[src/rtl/i2c_pkg.sv]
// Shared definitions for the I2C read master.
//   state_t   : transaction FSM states
//   I2C_READ  : R/W bit value for a read
//   I2C_WRITE : R/W bit value for a write
//   I2C_ACK   : SDA level meaning acknowledge
package i2c_pkg;

  typedef enum logic [2:0] {
    IDLE,
    START,
    ADDR,
    ADDR_ACK,
    READ,
    SEND_ACK,
    STOP,
    DONE
  } state_t;

  localparam logic I2C_READ  = 1'b1;
  localparam logic I2C_WRITE = 1'b0;
  localparam logic I2C_ACK   = 1'b0;

endpackage

[src/rtl/i2c_scl_gen.sv]
// Bit-period divider for the I2C master. One bit lasts CLK_DIV clk cycles,
// split into four equal quarters. The counter is held at zero while en=0,
// so every transaction starts exactly at the beginning of a quarter Q0.
//   clk, rst : clock, asynchronous active-high reset
//   en       : run the divider (master busy)
//   q        : current quarter index 0..3
//   tick     : one-cycle pulse on the first clk of every quarter
//   bit_end  : one-cycle pulse on the last clk of the bit period
module i2c_scl_gen #(
  parameter int CLK_DIV = 32
) (
  input  logic       clk,
  input  logic       rst,
  input  logic       en,
  output logic [1:0] q,
  output logic       tick,
  output logic       bit_end
);

  localparam int QTR = CLK_DIV / 4;
  localparam int QW  = (QTR > 1) ? $clog2(QTR) : 1;

  logic [QW-1:0] sub;

  // NOTE: sequential state uses non-blocking assignments so every register
  // samples the pre-edge values of the others, independent of block order.
  always_ff @(posedge clk or posedge rst) begin
    if (rst) begin
      sub <= '0;
      q   <= 2'd0;
    end else if (!en) begin
      sub <= '0;
      q   <= 2'd0;
    end else if (sub == QW'(QTR - 1)) begin
      sub <= '0;
      q   <= q + 2'd1;
    end else begin
      sub <= sub + QW'(1);
    end
  end

  assign tick    = en && (sub == '0);
  assign bit_end = en && (q == 2'd3) && (sub == QW'(QTR - 1));

endmodule

[src/rtl/i2c_master_reader.sv]
// I2C read-only bus master. On start it issues START, the 7-bit address with
// R=1, checks the address ACK, reads byte_count bytes (ACKing all but the
// last, which is NACKed) and finishes with STOP.
//   clk, rst   : clock, asynchronous active-high reset
//   start      : one-cycle request, honoured only when idle
//   slave_addr : target address, latched on start
//   byte_count : number of bytes to read, latched on start
//   scl        : bus clock (1 = released)
//   sda_in     : sampled bus SDA
//   sda_out    : SDA drive (0 = pull low, 1 = release)
//   rx_data    : last received byte
//   rx_valid   : one-cycle strobe, rx_data is new
//   busy       : transaction in progress (START through STOP)
//   done       : one-cycle pulse at the end of a transaction
//   nack_err   : address was not acknowledged; valid with done
module i2c_master_reader
  import i2c_pkg::*;
#(
  parameter int CLK_DIV = 32,
  parameter int CNT_W   = 8
) (
  input  logic             clk,
  input  logic             rst,
  input  logic             start,
  input  logic [6:0]       slave_addr,
  input  logic [CNT_W-1:0] byte_count,
  output logic             scl,
  input  logic             sda_in,
  output logic             sda_out,
  output logic [7:0]       rx_data,
  output logic             rx_valid,
  output logic             busy,
  output logic             done,
  output logic             nack_err
);

  state_t           state, state_n;
  logic [1:0]       q;
  logic             tick, bit_end;
  logic             q1_tick, q2_tick, q3_tick;
  logic [2:0]       bit_idx;
  logic [6:0]       addr;
  logic [CNT_W-1:0] remaining;
  logic [6:0]       shreg;
  logic             ack_ok;
  logic             sda_q;
  logic [7:0]       tx_byte;

  i2c_scl_gen #(.CLK_DIV(CLK_DIV)) u_scl_gen (
    .clk     (clk),
    .rst     (rst),
    .en      (busy),
    .q       (q),
    .tick    (tick),
    .bit_end (bit_end)
  );

  // SDA may only move at Q0->Q1 (data), Q1->Q2 (START) or Q2->Q3 (STOP).
  assign q1_tick = tick && (q == 2'd1);
  assign q2_tick = tick && (q == 2'd2);
  assign q3_tick = tick && (q == 2'd3);
  assign tx_byte = {addr, I2C_READ};
  assign sda_out = sda_q;

  always_ff @(posedge clk or posedge rst) begin
    if (rst) state <= IDLE;
    else     state <= state_n;
  end

  // NOTE: every output of this block gets a default first, so no path
  // leaves a signal unassigned and no latch is inferred.
  always_comb begin
    state_n = state;
    scl     = 1'b1;
    busy    = 1'b0;
    done    = 1'b0;
    unique case (state)
      IDLE: begin
        if (start) state_n = (byte_count == '0) ? DONE : START;
      end
      START: begin
        busy = 1'b1;
        if (bit_end) state_n = ADDR;
      end
      ADDR: begin
        busy = 1'b1;
        scl  = q[1];
        if (bit_end && bit_idx == 3'd7) state_n = ADDR_ACK;
      end
      ADDR_ACK: begin
        busy = 1'b1;
        scl  = q[1];
        if (bit_end) state_n = ack_ok ? READ : STOP;
      end
      READ: begin
        busy = 1'b1;
        scl  = q[1];
        if (bit_end && bit_idx == 3'd7) state_n = SEND_ACK;
      end
      SEND_ACK: begin
        busy = 1'b1;
        scl  = q[1];
        if (bit_end) state_n = (remaining != '0) ? READ : STOP;
      end
      STOP: begin
        busy = 1'b1;
        scl  = q[1];
        if (bit_end) state_n = DONE;
      end
      DONE: begin
        done    = 1'b1;
        state_n = IDLE;
      end
      default: state_n = IDLE;
    endcase
  end

  always_ff @(posedge clk or posedge rst) begin
    if (rst) begin
      bit_idx   <= 3'd0;
      addr      <= 7'd0;
      remaining <= '0;
      shreg     <= 7'd0;
      ack_ok    <= 1'b0;
      sda_q     <= 1'b1;
      rx_data   <= 8'd0;
      rx_valid  <= 1'b0;
      nack_err  <= 1'b0;
    end else begin
      rx_valid <= 1'b0;
      unique case (state)
        IDLE: begin
          if (start) begin
            addr      <= slave_addr;
            remaining <= byte_count;
            nack_err  <= 1'b0;
            bit_idx   <= 3'd0;
          end
        end
        START: begin
          if (q2_tick) sda_q <= 1'b0;
        end
        ADDR: begin
          if (q1_tick) sda_q   <= tx_byte[3'd7 - bit_idx];
          if (bit_end) bit_idx <= bit_idx + 3'd1;
        end
        ADDR_ACK: begin
          if (q1_tick) sda_q  <= 1'b1;
          if (q3_tick) ack_ok <= (sda_in == I2C_ACK);
          if (bit_end && !ack_ok) nack_err <= 1'b1;
        end
        READ: begin
          if (q1_tick) sda_q <= 1'b1;
          if (q3_tick) begin
            shreg <= {shreg[5:0], sda_in};
            if (bit_idx == 3'd7) begin
              rx_data  <= {shreg, sda_in};
              rx_valid <= 1'b1;
              // Guarded so a full-scale count can never wrap.
              if (remaining != '0) remaining <= remaining - CNT_W'(1);
            end
          end
          if (bit_end) bit_idx <= bit_idx + 3'd1;
        end
        SEND_ACK: begin
          if (q1_tick) sda_q <= (remaining != '0) ? I2C_ACK : 1'b1;
        end
        STOP: begin
          if (q1_tick) sda_q <= 1'b0;
          if (q3_tick) sda_q <= 1'b1;
        end
        default: ;
      endcase
    end
  end

endmodule
[config.mk]
export PLATFORM = ihp-sg13g2
export DESIGN_NAME = i2c_master_reader
export DESIGN_NICKNAME = d
export VERILOG_FILES = /design/src/rtl/i2c_pkg.sv /design/src/rtl/i2c_scl_gen.sv /design/src/rtl/i2c_master_reader.sv
export SDC_FILE = /design/constraint.sdc
export NUM_CORES = 1
export LEC_CHECK = 0
export BUFFER_PORTS_ARGS = -buffer_cell sg13g2_buf_1
export CORE_MARGIN = 20
export CORE_UTILIZATION = 50
export CTS_CLUSTER_SIZE = 8
export DETAILED_ROUTE_END_ITERATION = 12
export PLACE_DENSITY = 0.81
export SYNTH_ARGS = -nofsm -noshare
export SYNTH_HDL_FRONTEND = slang
export SYNTH_HIERARCHICAL = 1
export SYNTH_SLANG_ARGS = --single-unit
[constraint.sdc]
create_clock -name clk -period 2.6 [get_ports clk]
set_input_delay 0.26 -clock clk [delete_from_list [all_inputs] [get_ports clk]]
set_output_delay 0.26 -clock clk [all_outputs]
set_load 0.1 [all_outputs]
==> results.md, run 1 <==
- Wl on Metal2: 4180 um
- N_diodes: 0
- Yosys reg bits: 45
- Critical path's largest stage delay: 0.29 ns
- Top-count cell post-synth: dfrbpq_1
- Multi-input logic area: 1810 um2
- Nets: 303
- Via count: 1,745
- Reg2reg path depth: 12
- Post-Syn Area per Cell: 17.8 um2
- Initial Util: 52.8%
- Port bufs: 32
- Area leader, netlist: dfrbpq_1
- Slew Limit Fails: 0
- Max-cap viol count: 0
- Die height: 131 um
- Count of different cell masters after synthesis: 29
- Cell Area, Synth: 4170 um2
- Crit-path max FO: 8
- First-pass GRT wire length: 11,500 um
- CTS tree: done
- Layout cell share with drive strength beyond 1: 5.61%
- Synth Flop Type: dfrbpq_1
- Buf/Inv on CP: 4
- Largest cells by area after synthesis: dfrbpq_1 53%, mux2_1 12%, o21ai_1 5.0%, nor2_1 3.8%, a21oi_1 2.4%
- Final hold violations: 0
- Routed len/inst: 25.2 um
- Residual DRC count: 0
- Slew Limit Headroom: 82.6%
- Tcrit/Tclk final: 87.4%
- Synth top cells by count: 45 x dfrbpq_1, 27 x mux2_1, 23 x o21ai_1
- Syn Inst Count: 234
- Core region area: 7890 um2
- Vias in the first global route: 1,851
- Top-area cell type share of the netlist area: 52.9%
- Worst VDD drop: 1.32 mV
- I/O Pins: 33
- Cell with the most instances on the worst path: buf_1
- Metal3 routed WL: 2830 um
- Run status: complete, no violations
- Die area: 17,200 um2
- Tapcells: 0
- RSZ-0062 raised after global routing: false
- Worst setup endpoint: remaining[4]$_DFFE_PP0P_
- Worst hold path class: in2reg
- H-tree depth: 3
- P_leak: 228 nW
- Critical path launch point type: register
- Post-layout instance area: 4600 um2
- Worst-Skew Late Latency: 0.23 ns
- Die Width: 131 um
- Pwr dens: 264 nW/um2
- FP Rows: 23
- Largest net degree at the start of global routing: 9
- Post-synthesis sequential area ratio: 52.9%
- Reg2reg end: remaining[4]$_DFFE_PP0P_
- FF+latch area: 2200 um2
- Remaining Overflow, GRT: 0
- Critical Path, Cell by Cell: buf_1 > and3_2 > a21oi_2 > inv_1 > nor4_1 > and3_2 > nand4_1 > buf_1 > o21ai_1 > buf_1 > a21oi_1 > a21oi_1
- Post-placement cell area: 4450 um2
- CTS Buf Count: 9
- TritonRoute pass-1 iters: 4
- Max-fanout violation count: 0
- Reg2Reg Launch Point: state[2]$_DFFE_PP0P_
- Detailed placement HPWL: 5630 um
- DRT iter0 DRCs: 86
- Required @ worst endpoint: 2.71 ns
- Setup Fix Bufs, Post-CTS: 0
- Tot GR Track Use: 5.98%
- Metal4 wire length: 146 um
- R2R Setup Slk: 0.33 ns
- Fmax achieved: 440 MHz
- Antenna violations before repair: 0
- Setup crit start: state[2]$_DFFE_PP0P_
- Slew @ Worst Pin: 0.437 ns
- Final GP Congestion: 0.489
- Clock transition at the registers of the reported paths: 0.05 ns
- Remaining antenna violation count: 0
- Drt via density: 6.12
- Area growth from synthesis to layout: 10.5%
- Mapped Nets: 253
- Root Driver: buf_4
- Clock Sinks: 45
- Worst path depth: 12
- Crit-path leading delay family: simple AND/OR/NAND/NOR gates
- Skew final: 0.00564 ns
- Setup crit end kind: register
- Setup_tns: 0 ns
- FILL cells: 413
- Tmin final: 2.27 ns
- Clock tree buffer depth: 2
- Final setup fails: 0
- Post-cts hold buffer count: 0
- CTS resizes: 0
- Total chip power: 0.00121 W
- Crit path arrival time: 2.38 ns
- Crit-path slowest cell: nor4_1
- Min Hold Slack: 0.209 ns
- WL final: 7170 um
- Crit Path Category: reg2reg
- YS warnings: 4
- Final Util: 58.3%
## cell families (layout without fill, tap and decap cells)
family	count (synthesis)	after routing	share of synthesized area (%)
mux	27	27	11.8
xor+xnor	7	7	2.44
compound gates	47	47	11.1
buf+inv	25	76	3.70
simple gates	83	83	18.0
flops	45	45	52.9
## cell usage in the layout (no fill, tap or decap), drive strengths merged
master / Yosys / routed
nand4: 3 / 3
nand2b: 5 / 5
buf: 9 / 57
or4: 2 / 2
nor2b: 5 / 5
xor2: 4 / 4
or2: 1 / 1
a22oi: 8 / 8
and2: 6 / 6
xnor2: 3 / 3
nor3: 5 / 5
a21o: 2 / 2
a21oi: 11 / 11
nand3: 9 / 9
and3: 3 / 3
dfrbpq: 45 / 45
mux2: 27 / 27
a221oi: 3 / 3
or3: 1 / 1
and4: 1 / 1
inv: 16 / 19
nand3b: 1 / 1
nor4: 5 / 5
o21ai: 23 / 23
nor2: 23 / 23
nand2: 13 / 13
## cell type report
class                           instances  share of cell area, %
Clock buffer                            9                   2.84
Multi-Input combinational cell        164                   39.4
Sequential cell                        45                   47.9
Inverter                               16                   1.89
Timing Repair Buffer                   48                   7.61
Clock inverter                          3                  0.355
## worst min path at each step
stage	from	to	depth (start not counted)
after CTS	slave_addr[6]	addr[6]$_DFFE_PP0P_	2
after detailed placement	rx_data[0]$_DFFE_PP0P_	rx_data[0]$_DFFE_PP0P_	2
final	slave_addr[6]	addr[6]$_DFFE_PP0P_	2
after global routing	slave_addr[6]	addr[6]$_DFFE_PP0P_	2
after floorplan	shreg[0]$_DFFE_PP0P_	shreg[0]$_DFFE_PP0P_	2
after global placement	rx_data[0]$_DFFE_PP0P_	rx_data[0]$_DFFE_PP0P_	2
## routing by layer
| metal | track usage (%) | share of wire, % |
|---|---|---|
| Metal2 | 16.2 | 58 |
| Metal3 | 8.62 | 40 |
| Metal4 | 0.0271 | 2.0 |
| Metal5 | 0 | 0.15 |
## power by group
part | switching [W] | internal (W)
clock network | 0.000149 | 0.000131
registers | 0.000000000000298 | 0.000914
logic | 0.0000134 | 0.00000604
total | 0.000163 | 0.00105
## registers in the layout (all words and copies together) (netlist names)
register       count
bit_idx            3
rx_valid           1
nack_err           1
ack_ok             1
state              3
rx_data            8
remaining          8
sda_out            1
u_scl_gen/q        2
u_scl_gen/sub      3
addr               7
shreg              7
## metrics by stage
step,cells,setup WS [ns]
2_1_floorplan,234,0.00893
3_3_place_gp,273,0.522
3_5_place_dp,273,0.385
4_1_cts,285,0.345
5_1_grt,285,0.0721
6_report,285,0.327
Power figures use the tool's default switching activity.
==> inputs of run 2 (changes only) <==
--- a/config.mk
+++ b/config.mk
@@ -5,12 +5,13 @@
 export SDC_FILE = /design/constraint.sdc
 export NUM_CORES = 1
 export LEC_CHECK = 0
+export ABC_AREA = 1
 export BUFFER_PORTS_ARGS = -buffer_cell sg13g2_buf_1
 export CORE_MARGIN = 20
 export CORE_UTILIZATION = 50
 export CTS_CLUSTER_SIZE = 8
 export DETAILED_ROUTE_END_ITERATION = 12
-export PLACE_DENSITY = 0.81
+export PLACE_DENSITY = 0.82
 export SYNTH_ARGS = -nofsm -noshare
 export SYNTH_HDL_FRONTEND = slang
 export SYNTH_HIERARCHICAL = 1
==> run 2 against run 1 <==
Effect of this change: power grew 88%; non-clock buffer count is 3 lower; sequential cell count unchanged; register-to-register slack improved by 0.10 ns; critical endpoint is now rx_data[0]$_DFFE_PP0P_.
==> results.md, run 2 <==
- Pwr dens: 502 nW/um2 (+90%)
- Tmin final: 2.17 ns (-0.104 ns)
- Post-placement cell area: 4400 um2 (-1.2%)
- Port bufs: 32 (unchanged)
- Yosys reg bits: 45 (unchanged)
- Layout cell share with drive strength beyond 1: 5.63% (+0.011 points)
- Slew @ Worst Pin: 0.432 ns (-0.00480 ns)
- Most frequent cells in the layout: 56 x nand2_1, 45 x dfrbpq_1, 45 x buf_1
- Worst hold path class: in2reg
- Die height: 131 um (-0.58%)
- Final Util: 58.0% (-0.38 points)
- CTS Buf Count: 9 (unchanged)
- Largest net degree at the start of global routing: 9 (unchanged)
- Setup Fix Bufs, Post-CTS: 0 (unchanged)
- Residual DRC count: 0 (unchanged)
- Top flop regs: remaining x8, rx_data x8
- Reg2Reg Launch Point: state[2]$_DFFE_PP0P_
- Crit Path Category: reg2reg
- Worst setup endpoint: rx_data[0]$_DFFE_PP0P_
- Crit path arrival time: 2.28 ns (-0.10 ns)
- N_diodes: 0 (unchanged)
- Synth top cells by count: 56 x nand2_1, 45 x dfrbpq_1, 34 x inv_1
- H-tree depth: 3 (unchanged)
- Remaining antenna violation count: 0 (unchanged)
- Clock tree buffer depth: 2 (unchanged)
- Slew Limit Fails: 0 (unchanged)
- YS warnings: 4 (unchanged)
- Placed Cells: 308 (+13%)
- Worst VDD drop: 5.00 mV (+280%)
- I/O Pins: 33 (unchanged)
- Via count: 1,886 (+8.1%)
- Initial Util: 52.2% (-0.60 points)
- Cell Area, Synth: 4100 um2 (-1.7%)
- Final hold violations: 0 (unchanged)
- Worst-Skew Late Latency: 0.23 ns (about the same)
- Vias in the first global route: 1,872 (+1.1%)
- Max-fanout violation count: 0 (unchanged)
- Antenna violations before repair: 0 (unchanged)
- Final setup fails: 0 (unchanged)
- Slew Limit Headroom: 82.8% (+0.19 points)
- Drt via density: 5.89 (-3.7%)
- Post-cts hold buffer count: 0 (unchanged)
- Post-layout instance area: 4550 um2 (-1.2%)
- WL final: 6840 um (-4.7%)
- Hold depth: 2 (unchanged)
- Area leader, netlist: dfrbpq_1
- Nets: 338 (+12%)
- Synth Flop Type: dfrbpq_1
- Fmax achieved: 461 MHz (+4.8%)
- R2R Setup Slk: 0.43 ns (+0.10 ns)
- Top-area cell type share of the netlist area: 53.8% (+0.89 points)
- P_leak: 222 nW (-2.7%)
- Post-Syn Area per Cell: 15.3 um2 (-14%)
- Tapcells: 0 (unchanged)
- Final GP Congestion: 0.511 (+4.6%)
- Most common cell after layout, fill and taps aside: nand2_1
- Critical path launch point type: register
- Remaining Overflow, GRT: 0 (unchanged)
- Top-count cell post-synth: nand2_1
- TritonRoute pass-1 iters: 4 (unchanged)
- Post-synthesis sequential area ratio: 53.8% (+0.89 points)
- CTS resizes: 0 (unchanged)
- Core region area: 7850 um2 (-0.53%)
- Setup crit start: state[2]$_DFFE_PP0P_
- Area growth from synthesis to layout: 11.0%
- Setup_tns: 0 ns (unchanged)
- Required @ worst endpoint: 2.71 ns (about the same)
- Clock transition at the registers of the reported paths: 0.05 ns (about the same)
- FP Rows: 23 (unchanged)
- Routed len/inst: 21.4 um (-15%)
- Count of different cell masters after synthesis: 26 (-10%)
- Mapped Nets: 286 (+13%)
- Tcrit/Tclk final: 83.4% (-4.0 points)
- Max-cap viol count: 0 (unchanged)
- Clock Sinks: 45 (unchanged)
- Tot GR Track Use: 5.83% (-0.15 points)
- Run status: complete, no violations
- Die Width: 131 um (-0.58%)
- Skew final: 0.00754 ns (+0.00190 ns)
- Reg2reg end: rx_data[0]$_DFFE_PP0P_
- Setup crit end kind: register
- Crit-path max FO: 8 (unchanged)
- Reg2reg path depth: 12 (unchanged)
- Largest cells by area after synthesis: dfrbpq_1 54%, nand2_1 9.9%, a21oi_1 6.2%, o21ai_1 4.9%, nor2_1 4.8%
- Final std cells w/o fill: 320 (+12%)
- Die area: 17,000 um2 (-1.2%)
- Detailed placement HPWL: 5460 um (-2.9%)
- RSZ-0062 raised after global routing: false
- CTS tree: done
- DRT iter0 DRCs: 103 (+20%)
- Syn Inst Count: 267 (+14%)
- First-pass GRT wire length: 11,200 um (-2.6%)
- Root Driver: buf_4
==> run 2: cell count changes in the layout (fill, tap and decap cells not counted), moves of 6 or more <==
cell,before,now
a21oi_1,10,28
nand2_1,13,56
inv_1,19,37
and2_1,6,0
mux2_1,27,9
==> run 2: layer usage <==
| layer | share of wire (%) | global-route usage (%) | routed length, um | up-vias |
|---|---|---|---|---|
| Metal5 | 0 | 0 | 0 | - |
| Metal4 | 2.7 | 0.110 | 183 | 0 |
| Metal3 | 46 | 9.06 | 3120 | 33 |
| Metal2 | 52 | 14.9 | 3530 | 839 |
| Metal1 | - | - | - | 1014 |
==> run 2: area by class of cell <==
type / instances / area [um2]
clock inverters: 3 / 16.3
multi-input cells: 184 / 1680
clock buffers: 9 / 131
inverters: 34 / 185
fillers: 452 / 3300
flip-flops and latches: 45 / 2200
repair buffers: 45 / 327
==> run 2: worst min path at each step <==
stage,start,slack (ns),end
floorplan,remaining[7]$_DFFE_PP0P_,0.26,remaining[7]$_DFFE_PP0P_
finish,slave_addr[5],0.22,addr[5]$_DFFE_PP0P_
global placement,shreg[0]$_DFFE_PP0P_,0.28,shreg[1]$_DFFE_PP0P_
detailed placement,remaining[7]$_DFFE_PP0P_,0.28,remaining[7]$_DFFE_PP0P_
global route,slave_addr[2],0.20,addr[2]$_DFFE_PP0P_
CTS,slave_addr[0],0.21,addr[0]$_DFFE_PP0P_
==> run 2: kinds of logic after synthesis <==
| family | share of synthesized area, % |
|---|---|
| mux | 3.99 |
| xor+xnor | 1.06 |
| buf+inv | 5.27 |
| compound gates | 12.5 |
| simple gates | 23.3 |
| flops | 53.8 |
==> run 2: power by group <==
| part | internal (W) | total [W] | switching [W] |
|---|---|---|---|
| sequential | 0.00122 | 0.00132 | 0.000103 |
| combinational | 0.000229 | 0.000681 | 0.000452 |
| clock | 0.000131 | 0.000281 | 0.000150 |
| total | 0.00158 | 0.00228 | 0.000705 |
==> run 2: per-stage QoR <==
stage | hold WS [ns] | total power, W | setup WS, ns
detailed placement | 0.280 | 0.00201 | 0.458
CTS | 0.209 | 0.00229 | 0.436
global route | 0.199 | 0.00241 | 0.195
global placement | 0.276 | 0.00199 | 0.643
finish | 0.221 | 0.00228 | 0.431
floorplan | 0.265 | 0.00186 | 0.0401
==> run 2: worst max-delay path: stages (launching register included) <==
cell,delay (ns)
dfrbpq_1,0.22
inv_1,0.12
nor3_2,0.07
nor2_1,0.25
inv_1,0.14
nor4_1,0.19
nand2_1,0.09
inv_1,0.07
nand2_1,0.13
nor3_2,0.21
buf_1,0.21
buf_1,0.17
mux2_1,0.19
